[config.mk]
export PLATFORM = ihp-sg13g2
export DESIGN_NAME = main_fifo_pop_router
export DESIGN_NICKNAME = d
export VERILOG_FILES = /design/src/rtl/main_fifo_pop_router.sv
export SDC_FILE = /design/constraint.sdc
export NUM_CORES = 1
export LEC_CHECK = 0
export BUFFER_PORTS_ARGS = -buffer_cell sg13g2_buf_4
export CAP_MARGIN = 20
export CORE_UTILIZATION = 55
export CTS_CLUSTER_SIZE = 8
export DETAILED_ROUTE_END_ITERATION = 12
export MAX_ROUTING_LAYER = Metal4
export PLACE_DENSITY = 0.86
export SYNTH_ARGS = -nofsm -noshare
export SYNTH_HDL_FRONTEND = slang
export SYNTH_SLANG_ARGS = --single-unit
[constraint.sdc]
create_clock -name clk -period 2.6 [get_ports clk]
set_input_delay 0.39 -clock clk [delete_from_list [all_inputs] [get_ports clk]]
set_output_delay 0.39 -clock clk [all_outputs]
set_load 0.02 [all_outputs]
[src/rtl/main_fifo_pop_router.sv]
// Read side of the main FIFO: pops words under almost-full backpressure and
// steers each word by its class bit (MSB) to the VC0 or VC1 FIFO.
module main_fifo_pop_router #(
  parameter int data_width = 6,
  parameter int cnt_width  = 8
) (
  input  logic                  clk,
  input  logic                  reset,
  input  logic                  init,
  input  logic                  main_empty,
  input  logic [data_width-1:0] main_data,
  input  logic                  vc0_almost_full,
  input  logic                  vc1_almost_full,
  input  logic                  vc0_full,
  input  logic                  vc1_full,
  output logic                  main_rd_enable,
  output logic                  vc0_wr_enable,
  output logic                  vc1_wr_enable,
  output logic [data_width-1:0] vc_data_out,
  output logic [2:0]            state,
  output logic [cnt_width-1:0]  vc0_count,
  output logic [cnt_width-1:0]  vc1_count,
  output logic                  overflow_error
);

  typedef enum logic [2:0] {
    ST_RESET  = 3'd0,
    ST_INIT   = 3'd1,
    ST_IDLE   = 3'd2,
    ST_ACTIVE = 3'd3,
    ST_STALL  = 3'd4
  } state_t;

  state_t                r_state;
  state_t                w_nextState;
  logic                  r_pending;
  logic                  r_vc0Wr;
  logic                  r_vc1Wr;
  logic [data_width-1:0] r_vcData;
  logic [cnt_width-1:0]  r_vc0Count;
  logic [cnt_width-1:0]  r_vc1Count;
  logic                  r_overflow;
  logic                  w_bp;
  logic                  w_rdEnable;
  logic                  w_isVc1;
  logic                  w_targetFull;

  // The destination is unknown until the word arrives, so either VC stalls the pop.
  assign w_bp         = vc0_almost_full | vc1_almost_full;
  assign w_isVc1      = main_data[data_width-1];
  assign w_targetFull = w_isVc1 ? vc1_full : vc0_full;

  always_ff @(posedge clk or posedge reset) begin
    if (reset) r_state <= ST_RESET;
    else       r_state <= w_nextState;
  end

  always_comb begin
    w_nextState = r_state;
    if (r_state == ST_RESET) begin
      w_nextState = ST_INIT;
    end else if (!init) begin
      w_nextState = ST_INIT;
    end else begin
      case (r_state)
        ST_INIT:   w_nextState = ST_IDLE;
        ST_IDLE: begin
          if (!main_empty) w_nextState = w_bp ? ST_STALL : ST_ACTIVE;
        end
        ST_ACTIVE: begin
          if (main_empty) w_nextState = ST_IDLE;
          else if (w_bp)  w_nextState = ST_STALL;
        end
        ST_STALL: begin
          if (!w_bp) w_nextState = main_empty ? ST_IDLE : ST_ACTIVE;
        end
        default:   w_nextState = ST_INIT;
      endcase
    end
  end

  always_comb begin
    w_rdEnable = 1'b0;
    if (init && (r_state == ST_ACTIVE) && !main_empty && !w_bp) w_rdEnable = 1'b1;
  end

  // Routing stage: a word popped last cycle is on main_data now; register its write.
  always_ff @(posedge clk or posedge reset) begin
    if (reset) begin
      r_pending  <= 1'b0;
      r_vc0Wr    <= 1'b0;
      r_vc1Wr    <= 1'b0;
      r_vcData   <= '0;
      r_vc0Count <= '0;
      r_vc1Count <= '0;
      r_overflow <= 1'b0;
    end else if (!init) begin
      r_pending  <= 1'b0;
      r_vc0Wr    <= 1'b0;
      r_vc1Wr    <= 1'b0;
      r_vcData   <= '0;
      r_vc0Count <= '0;
      r_vc1Count <= '0;
      r_overflow <= 1'b0;
    end else begin
      r_pending <= w_rdEnable;
      if (r_pending) begin
        r_vcData <= main_data;
        r_vc0Wr  <= ~w_isVc1;
        r_vc1Wr  <= w_isVc1;
        if (w_isVc1) r_vc1Count <= r_vc1Count + 1'b1;
        else         r_vc0Count <= r_vc0Count + 1'b1;
        if (w_targetFull) r_overflow <= 1'b1;
      end else begin
        r_vcData <= '0;
        r_vc0Wr  <= 1'b0;
        r_vc1Wr  <= 1'b0;
      end
    end
  end

  assign main_rd_enable = w_rdEnable;
  assign vc0_wr_enable  = r_vc0Wr;
  assign vc1_wr_enable  = r_vc1Wr;
  assign vc_data_out    = r_vcData;
  assign state          = r_state;
  assign vc0_count      = r_vc0Count;
  assign vc1_count      = r_vc1Count;
  assign overflow_error = r_overflow;

endmodule

# Word-level counts from Yosys, hierarchy flattened
# Index checks and enable logic that the tools add are counted.
# word_totals
ff_bits,29
elab_cells,60
in_bits,14
# classes
n_reduce_logical,10
muxes,27
eq_ne,11
add_sub_neg,2
bitwise_logic,2
# op_table
cell,count
8-bit 2-to-1 mux,6
3-bit 2-to-1 mux,7
8-bit by 1-bit adder with 8-bit output (second input constant),2
6-bit 2-to-1 mux,2
3-bit case mux with 4 select lines,1
1-bit 2-to-1 mux,11
4-bit != test (second input constant),2
3-bit by 2-bit == test with 1-bit output (second input constant),2
2-bit by 1-bit != test with 1-bit output (second input constant),3
2-bit AND reduction,3
5-bit != test (second input constant),1
3-bit by 1-bit == test with 1-bit output (second input constant),1
3-bit == test (second input constant),1
1-bit logical AND,3
3-bit logical NOT,1
3-bit AND reduction,1
1-bit logical NOT,2
2-bit != test (second input constant),1
1-bit NOT,1
1-bit OR,1

# Longest topological paths before layout
# Gate-level depths: netlist of the first run.
# depth
word_depth,6
ltp_mapped,5
ltp_nobuf,4

# Least setup slack after synthesis of the first run
# No wires, ideal clock.
# synth_path
kind,input-to-output
startpoint,in init
endpoint,out main_rd_enable
path_slack_ns,1.363
required_ns,2.210
cell_stages,2
arrival_time_ns,0.847
path_buffers,0
cell_sequence,inv_1 -> nor4_1
# synth_between
elab_chain_len,4
# synth_lines
item,line_no,rtl
start: declaration,9,"input logic init,"
1-bit logical AND (3 in a row),84,if (init && (r_state == ST_ACTIVE) && !main_empty && !w_bp) w_rdEnable = 1'b1;
1-bit 2-to-1 mux,84,
end: declaration,16,"output logic main_rd_enable,"
# No other way between the ends.

# Worst setup path after layout of the first run
# layout_path
startpoint,"reg r_state[1], in the netlist state[1]"
endpoint,out main_rd_enable
# layout_between
elab_chain_len,5
# layout_lines
item,line_no,rtl
start: declaration,34,state_t r_state;
start signal: assignment,55,else r_state <= w_nextState;
3-bit by 2-bit == test with 1-bit output,84,
1-bit logical AND (3 in a row),84,
1-bit 2-to-1 mux,84,
# No other way between the ends.

==> metrics, run 1 <==
status=complete, no violations; number of max-cap violations=0; Synth area leader=dfrbpq_1; internal power=0.6487 mW; CTS H-Tree Depth=2; Core Box Area=slightly below 4000 um2; max-fanout violation count=0; DP HPWL=roughly 3400 um; Mapped Cells=120; final WL=around 4100 um; Die Ht=99.55 um; Startpoint Class=flop; worst hold margin=296.9 ps; Tcrit/Tclk final=between 50% and 60%; initial antenna violation count=0; IO buf count=42; Register Area=~1400 um2; setup bufs post-CTS=0; cells along the critical path=nand2b_1 > nand2b_1 > nor4_1 > buf_4; post-synthesis sequential area ratio=between 50% and 60%; Seq pwr share=77.6%; final hold viol count=0; FMAX=between 600 and 700 MHz; Worst setup EP type=output pin; Hold-fix buffers, CTS=0; leakage power=79.06 nW; crit-path max FO=6; Tmin final=roughly 1400 ps; # rows=16; logic gate share of total power=6.9%; Tot GR Track Use=around 8.9%; Netlist cell types=24; Die Area=between 9000 and 10,000 um2; Max stage delay on crit path=about 260 ps; CTS Buffer Depth=2; TritonRoute pass-1 iters=4; critical path type=reg -> out; power density over the cells=256.7 nW/um2; Clk pwr share=15.5%; clock latency on the worst-skew pair=about 200 ps; num ports=43; fillcell total=around 160; Setup WS post-layout=roughly 1200 ps; Yosys reg bits=28; Clock Skews=3.292 ps; synth warn=1; Starting Density=59.35%; sw frac=roughly 14%; initial DRC count=between 70 and 80; CP delay by family, top=simple AND/OR/NAND/NOR gates; RSZ-0062 raised after global routing=no; first-pass GRT wire length=roughly 6600 um; Metal3 WL=around 1700 um; Metal2 WL=around 2400 um; clock slew seen by the registers of the worst setup and hold paths=about 70 ps; Post-Syn Nets=around 130; per-cell routed wire length=24.31 um; Least-Margin Pin Slew=between 200 and 300 ps; post-CTS resize count=0; Psw=between 0.1 and 0.15 mW; Critical Path Most Common Cell=nand2b_1; DRC errors left=0; synthesized cell area=about 2300 um2; final weighted congestion in routability-driven placement=0.6506; max_slew headroom=89.22%; top-area cell type share of the netlist area=between 50% and 60%; Crit-path slowest cell=dfrbpq_1; number of global-route vias before repair=around 1,000; die width=around 100 um; crit path DAT=between 1000 and 1500 ps; Metal4 Routed Length=128 um; CP Buf/Inv Count=1; Final #Nets=approximately 190; Tap Count=0; area delta synth->final=28.82%; ranking of synthesized cells by area=dfrbpq_1, nor2_1, xnor2_1; area of the multi-input gates=about 840 um2; CP required=2210 ps; GRT overflow=0; Clock Tree Root=buf_2; Vias=956; Slew Viols, Final=0; clock sink count=28; CTS tree=built; Worst Hold Class=reg -> reg; Final Setup Violations=0; share of cells above drive strength 1=a little under a third; Setup Slack @ Placement=about 1300 ps; Synth Area per Inst=~19 um2; n_diodes=0; Peak VDD IR=roughly 0.0028 V; Num CTS Buffers=5; Power Total=0.7579 mW; final antenna-violating net count=0; Core Util, Final=between 70 and 80%; pin count of the biggest net entering global routing=9; vias per inst=5.624; final setup TNS=0 ps
==> layout by cell type (no fill, tap or decap) <==
master	Yosys	final
buf_1	3	7
or2_1	1	1
dfrbpq_1	28	28
o21ai_1	2	2
a21o_1	1	1
nand3_1	5	5
nand2_1	6	6
nand3b_1	2	2
xnor2_1	10	10
inv_1	7	7
xor2_1	6	6
nand4_1	2	2
a21oi_1	3	3
nand2b_1	3	3
and2_1	8	8
mux2_2	1	1
buf_2	0	5
nor3_1	4	4
nor2b_1	2	2
buf_4	0	42
a22oi_1	1	1
nor4_2	2	2
nor4_1	1	1
and4_2	1	1
nor2_1	20	20
==> state kept, by name (all words and copies together), names as in the netlist <==
signal / cells
r_pending: 1
state: 3
overflow_error: 1
vc_data_out: 6
vc0_wr_enable: 1
vc0_count: 8
vc1_count: 8
==> stage by stage <==
| stage | instances | cell area (um2) |
|---|---|---|
| finish | 170 | 2952 |
| global route | 170 | 2952 |
| CTS | 170 | 2952 |
| detailed placement | 165 | 2907 |
| global placement | 165 | 2907 |
| floorplan | 120 | 2292 |
==> synthesized netlist by cell type (all sizes together) <==
library cell	n
a21o	1
a21oi	3
a22oi	1
and2	8
and4	1
buf	4
dfrbpq	28
inv	7
mux2	1
nand2	6
nand2b	3
nand3	5
nand3b	2
nand4	2
nor2	20
nor2b	2
nor3	4
nor4	3
o21ai	2
or2	1
xnor2	10
xor2	6
==> area by class of cell <==
type | count | area share [%]
sequential | 28 | 46.47
multi-input combinational | 81 | 28.33
timing repair buffer | 49 | 22.37
inverter | 7 | 1.291
clock buffer | 5 | 1.537
==> per-layer routing <==
| metal | up-vias | global-route usage, % | part of all wire, % |
|---|---|---|---|
| Metal1 | 514 | - | - |
| Metal5 | - | - | 0 |
| Metal3 | 19 | 8.813 | 40 |
| Metal2 | 423 | 17.93 | 57 |
| Metal4 | 0 | 0 | 3.1 |
==> worst reg2reg max path, stage by stage, from the launching register on <==
cell and delay [ps]:
dfrbpq_1 270, nand3b_1 280, nor4_2 200, xnor2_1 120
nor2_1 50
==> cell families (layout without fill, tap and decap cells) <==
family                 count (synthesis)  after routing  synth area share, %
AO/OA/AOI/OAI                          7              7                3.007
XOR/XNOR                              16             16                10.13
buffers and inverters                 11             61                3.642
flip-flops                            28             28                59.86
multiplexers                           1              1               0.8710
AND/OR/NAND/NOR                       57             57                22.49
==> power by group through the flow <==
| stage | registers, mW | clock network [mW] | logic (mW) |
|---|---|---|---|
| 2_1_floorplan | 0.603 | 0 | 0.0232 |
| 3_3_place_gp | 0.600 | 0 | 0.0511 |
| 3_5_place_dp | 0.601 | 0 | 0.0521 |
| 4_1_cts | 0.588 | 0.122 | 0.0523 |
| 5_1_grt | 0.587 | 0.134 | 0.0566 |
| 6_report | 0.588 | 0.118 | 0.0520 |
==> final timing paths <==
check                                        endpoint  slack (ps)  cells after the start                  startpoint
min reg2reg                overflow_error$_DFFE_PP0P_         300                      2  overflow_error$_DFFE_PP0P_
max reg2reg                  vc0_count[7]$_DFFE_PP0P_        1580                      4         r_pending$_DFF_PP0_
min in group asynchronous    vc_data_out[0]$_DFF_PP0_         640                      3                       reset
min                        overflow_error$_DFFE_PP0P_         300                      2  overflow_error$_DFFE_PP0P_
max in group asynchronous    vc_data_out[3]$_DFF_PP0_        1650                      4                       reset
max                                    main_rd_enable        1160                      4        state[1]$_DFFE_PP0P_
No activity file was read; power rests on OpenSTA's default activity.
==> run 2: changes to the inputs <==
- CORE_UTILIZATION: 55 -> 51
- PLACE_DENSITY: 0.86 -> 0.81
- clock period: 2.6 -> 1.4 ns (I/O delays scaled with it)
==> run 2 against run 1 <==
Net effect: hold slack got worse by 150 ps; clock skew barely moved; global-route usage fell by 0.21 points; sequential share of layout area fell by 0.057 points; utilization fell by 7.5 points; sequential cell count did not move; critical path type unchanged; critical endpoint unchanged; largest power group unchanged.
==> metrics, run 2 (synthesis gave the netlist of run 1 again) <==
status=complete, no violations; Final #Nets=185; cells along the critical path=nand2b_1 > nand2b_1 > nor4_2 > buf_4; Peak VDD IR=around 0.0025 V; max-fanout violation count=0; final setup TNS=0 ps; number of max-cap violations=0; first-pass GRT wire length=7056 um; max_slew headroom=between 90% and 100%; fillcell total=roughly 190; Core Box Area=between 4000 and 5000 um2; Clock Tree Root=buf_2; final weighted congestion in routability-driven placement=0.6351; Max stage delay on crit path=about 260 ps; vias per inst=around 5.7; Metal2 WL=2574 um; CP Buf/Inv Count=1; initial DRC count=52; TritonRoute pass-1 iters=4; Metal4 Routed Length=about 36 um; per-cell routed wire length=~26 um; Final Setup Violations=0; DRC errors left=0; Register Area=1372 um2; DP HPWL=roughly 3500 um; power density over the cells=approximately 480 nW/um2; Crit-path slowest cell=dfrbpq_1; n_diodes=0; Vias=956; setup bufs post-CTS=0; leading cell type in the layout, fill and taps excluded=buf_4; crit-path max FO=6; CTS tree=built; FMAX=approximately 800 MHz; post-CTS resize count=0; Die Area=~10,000 um2; Starting Density=between 50 and 60%; die width=about 100 um; Num CTS Buffers=5; CP required=~1200 ps; Tcrit/Tclk final=about nine tenths; Hold-fix buffers, CTS=0; clock latency on the worst-skew pair=about 200 ps; Startpoint Class=flop; area delta synth->final=28.98%; num ports=43; crit path DAT=between 1000 and 1500 ps; Die Ht=just over 100 um; IO buf count=between 40 and 50; clock sink count=28; CTS H-Tree Depth=2; Least-Margin Pin Slew=250.6 ps; final hold viol count=0; Tmin final=around 1200 ps; Tot GR Track Use=under 10%; Slew Viols, Final=0; leakage power=between 100 and 150 nW; critical path type=reg -> out; Worst setup EP type=output pin; CTS Buffer Depth=2; RSZ-0062 raised after global routing=no; initial antenna violation count=0; share of cells above drive strength 1=approximately 30%; Critical Path Most Common Cell=nand2b_1; clock slew seen by the registers of the worst setup and hold paths=80 ps; number of global-route vias before repair=around 1,000; pin count of the biggest net entering global routing=9; final WL=~4400 um; GRT overflow=0; Tap Count=0; Clock Skews=3.565 ps; Metal3 WL=between 1500 and 2000 um; area of the multi-input gates=approximately 850 um2; final antenna-violating net count=0; Power Total=1.415 mW; Worst Hold Class=in -> reg; CP delay by family, top=simple AND/OR/NAND/NOR gates; # rows=17; commonest non-fill, non-tap cells in the layout=buf_4, dfrbpq_1, nor2_1
[run 2: layer usage]
metal   share of wire [%]  up-vias  GRT usage, %
Metal1                  -      510             -
Metal3                 40        8         8.599
Metal2                 59      438         17.53
Metal4               0.83        0             0
Metal5                  0        -             -
[run 2: path summary, 6_finish.rpt]
| check | slack, ps | to | start | cells after the start |
|---|---|---|---|---|
| max reg2reg | 370 | vc0_count[7]$_DFFE_PP0P_ | r_pending$_DFF_PP0_ | 4 |
| max in group asynchronous | 740 | vc1_count[0]$_DFFE_PP0P_ | reset | 3 |
| max | 150 | main_rd_enable | state[1]$_DFFE_PP0P_ | 4 |
| min in group asynchronous | 350 | state[1]$_DFFE_PP0P_ | reset | 2 |
| min reg2reg | 300 | overflow_error$_DFFE_PP0P_ | overflow_error$_DFFE_PP0P_ | 2 |
| min | 140 | vc_data_out[1]$_DFF_PP0_ | main_data[1] | 2 |
[run 2: where the power goes]
| part | internal, mW | switching, mW |
|---|---|---|
| Combinational | 0.0484 | 0.0498 |
| Clock | 0.0721 | 0.152 |
| Sequential | 1.08 | 0.00902 |
| Total | 1.20 | 0.211 |
[run 2: layout make-up]
| cell class | instances | share of cell area, % |
|---|---|---|
| multi-input combinational | 81 | 28.67 |
| clock buffer | 5 | 1.535 |
| timing repair buffer | 48 | 22.10 |
| inverter | 7 | 1.289 |
| sequential | 28 | 46.41 |
[run 2: worst reg2reg max path, delay by kind of cell (launching register included)]
family	cells	stage delay (ps)
xor gates and xnor gates	1	120
DFF	1	280
and+or+nand+nor	3	510
[run 2: through the flow]
stage / area [um2] / cells / util [%] / hold slack, ps / worst slack [ps]
3_3_place_gp: 2899 / 164 / 67.63 / 277.4 / 409.8
3_5_place_dp: 2899 / 164 / 67.63 / 280.1 / 333.1
2_1_floorplan: 2292 / 120 / - / 275.4 / 347.3
4_1_cts: 2945 / 169 / 68.68 / 133.4 / 80.02
5_1_grt: 2956 / 169 / 68.94 / 107.8 / 15.82
6_report: 2956 / 169 / 68.94 / 142.7 / 150.5
==> run 3: changes to the inputs <==
- RECOVER_POWER: not set -> 50
==> run 3 against run 2 <==
Net effect: sequential cell count unchanged; via count up 0.31%; register-to-register slack about the same; die area unchanged; critical path depth unchanged; largest cell class unchanged; setup slack about the same; sequential power about the same; cell count unchanged; maximum frequency about the same; total power down 0.17%; critical path type unchanged; highest routed layer unchanged; combinational power down 2%.
==> metrics, run 3 (synthesis gave the netlist of run 1 again) <==
Power Total=1.413 mW; IO buf count=42; clock latency on the worst-skew pair=roughly 200 ps; Num CTS Buffers=5; Worst setup EP type=output pin; Clock Skews=between 3 and 4 ps; initial antenna violation count=0; Vias=~960; Hold-fix buffers, CTS=0; Metal3 WL=~1700 um; Slew Viols, Final=0; Die Area=~10,000 um2; clock slew seen by the registers of the worst setup and hold paths=roughly 80 ps; final setup TNS=0 ps; initial DRC count=49; number of max-cap violations=0; share of cells above drive strength 1=roughly a quarter; TritonRoute pass-1 iters=4; FMAX=roughly 800 MHz; hold path cells=2; Tap Count=0; CP delay by family, top=simple AND/OR/NAND/NOR gates; power density over the cells=486.3 nW/um2; final WL=~4300 um; # rows=17; Tcrit/Tclk final=between 80 and 90%; CP required=approximately 1200 ps; DRC errors left=0; area delta synth->final=26.76%; Max Used Layer=Metal4; die width=around 100 um; Startpoint Class=flop; leakage power=between 100 and 150 nW; Starting Density=53.45%; Tot GR Track Use=about 8.7%; Max stage delay on crit path=about 260 ps; Critical Path Most Common Cell=nand2b_1; Tmin final=about 1200 ps; CTS H-Tree Depth=2; status=complete, no violations; Worst Hold Class=in -> reg; Final #Nets=about 190; num ports=43; vias per inst=about 5.7; Clock Tree Root=buf_2; final antenna-violating net count=0; Metal4 Routed Length=47 um; Die Ht=between 100 and 150 um; Peak VDD IR=0.003384 V; RSZ-0062 raised after global routing=no; commonest non-fill, non-tap cells in the layout=buf_4, dfrbpq_1, nor2_1; critical path type=reg -> out; CTS Buffer Depth=2; WHS Endpoint=vc_data_out[1]$_DFF_PP0_; Crit-path slowest cell=dfrbpq_1; leading cell type in the layout, fill and taps excluded=buf_4; max-fanout violation count=0; first-pass GRT wire length=around 7100 um; CP Buf/Inv Count=1; crit-path max FO=6; R2R setup slack=380 ps; CTS tree=built; Core Box Area=approximately 4300 um2; worst hold margin=144.7 ps; Final Setup Violations=0; clock sink count=28; final hold viol count=0; GRT overflow=0; Metal2 WL=2551 um; cells along the critical path=nand2b_1 > nand2b_1 > nor4_2 > buf_4; reg2reg end=vc0_count[7]$_DFFE_PP0P_; Worst Reg-to-Reg Cells=4; max_slew headroom=between 90% and 100%; number of global-route vias before repair=roughly 1,000; per-cell routed wire length=approximately 26 um; final weighted congestion in routability-driven placement=around 0.64; DP HPWL=around 3500 um; crit path DAT=between 1000 and 1500 ps; pin count of the biggest net entering global routing=9; Least-Margin Pin Slew=about 250 ps; n_diodes=0; reg2reg start=r_pending$_DFF_PP0_; hold_sp=main_data[1]
run 3: repair_timing:
item                                    CTS  global route
endpoints found under the hold margin     0             0
endpoints found under the setup margin    0             1
setup buffers                             0             0
resized for setup                         0             1
run 3: final cells by class:
type | instances | area, um2
fillers | 198 | 1383
clock buffers | 5 | 45.36
repair buffers | 48 | 602.4
inverters | 7 | 38.10
flip-flops and latches | 28 | 1372
multi-input cells | 81 | 847.3
run 3: report_power, final:
part           internal (mW)  total [mW]  switching (mW)
Clock                 0.0720       0.223           0.151
Combinational         0.0468      0.0966          0.0498
Sequential              1.08        1.09         0.00897
run 3: how the worst max path moves through the flow:
| stage | to | startpoint | cells after the start | slack [ps] |
|---|---|---|---|---|
| finish | main_rd_enable | state[1]$_DFFE_PP0P_ | 4 | 150 |
| global route | main_rd_enable | state[1]$_DFFE_PP0P_ | 4 | 20 |
| CTS | main_rd_enable | state[1]$_DFFE_PP0P_ | 4 | 80 |
| detailed placement | main_rd_enable | state[1]$_DFFE_PP0P_ | 4 | 330 |
| global placement | vc0_count[5]$_DFFE_PP0P_ | main_data[5] | 5 | 410 |
| floorplan | r_pending$_DFF_PP0_ | state[1]$_DFFE_PP0P_ | 3 | 350 |
run 3: per-layer routing:
metal	vias to the layer above	GRT usage [%]
Metal3	10	8.599
Metal5	-	-
Metal4	0	0
Metal2	439	17.53
Metal1	510	-
run 3: worst reg2reg max path, stage by stage (launching register included):
cell and delay, ps:
dfrbpq_1 280, nand3b_1 270, nor4_2 200, xnor2_1 120
nor2_1 40
run 3: metrics by stage:
step                util [%]  area, um2  setup slack, ps  cells
floorplan                  -       2292            347.3    120
global placement       67.63       2899            409.8    164
finish                 67.75       2905            150.5    169
global route           67.75       2905            15.82    169
CTS                    68.68       2945            80.02    169
detailed placement     67.63       2899            333.1    164
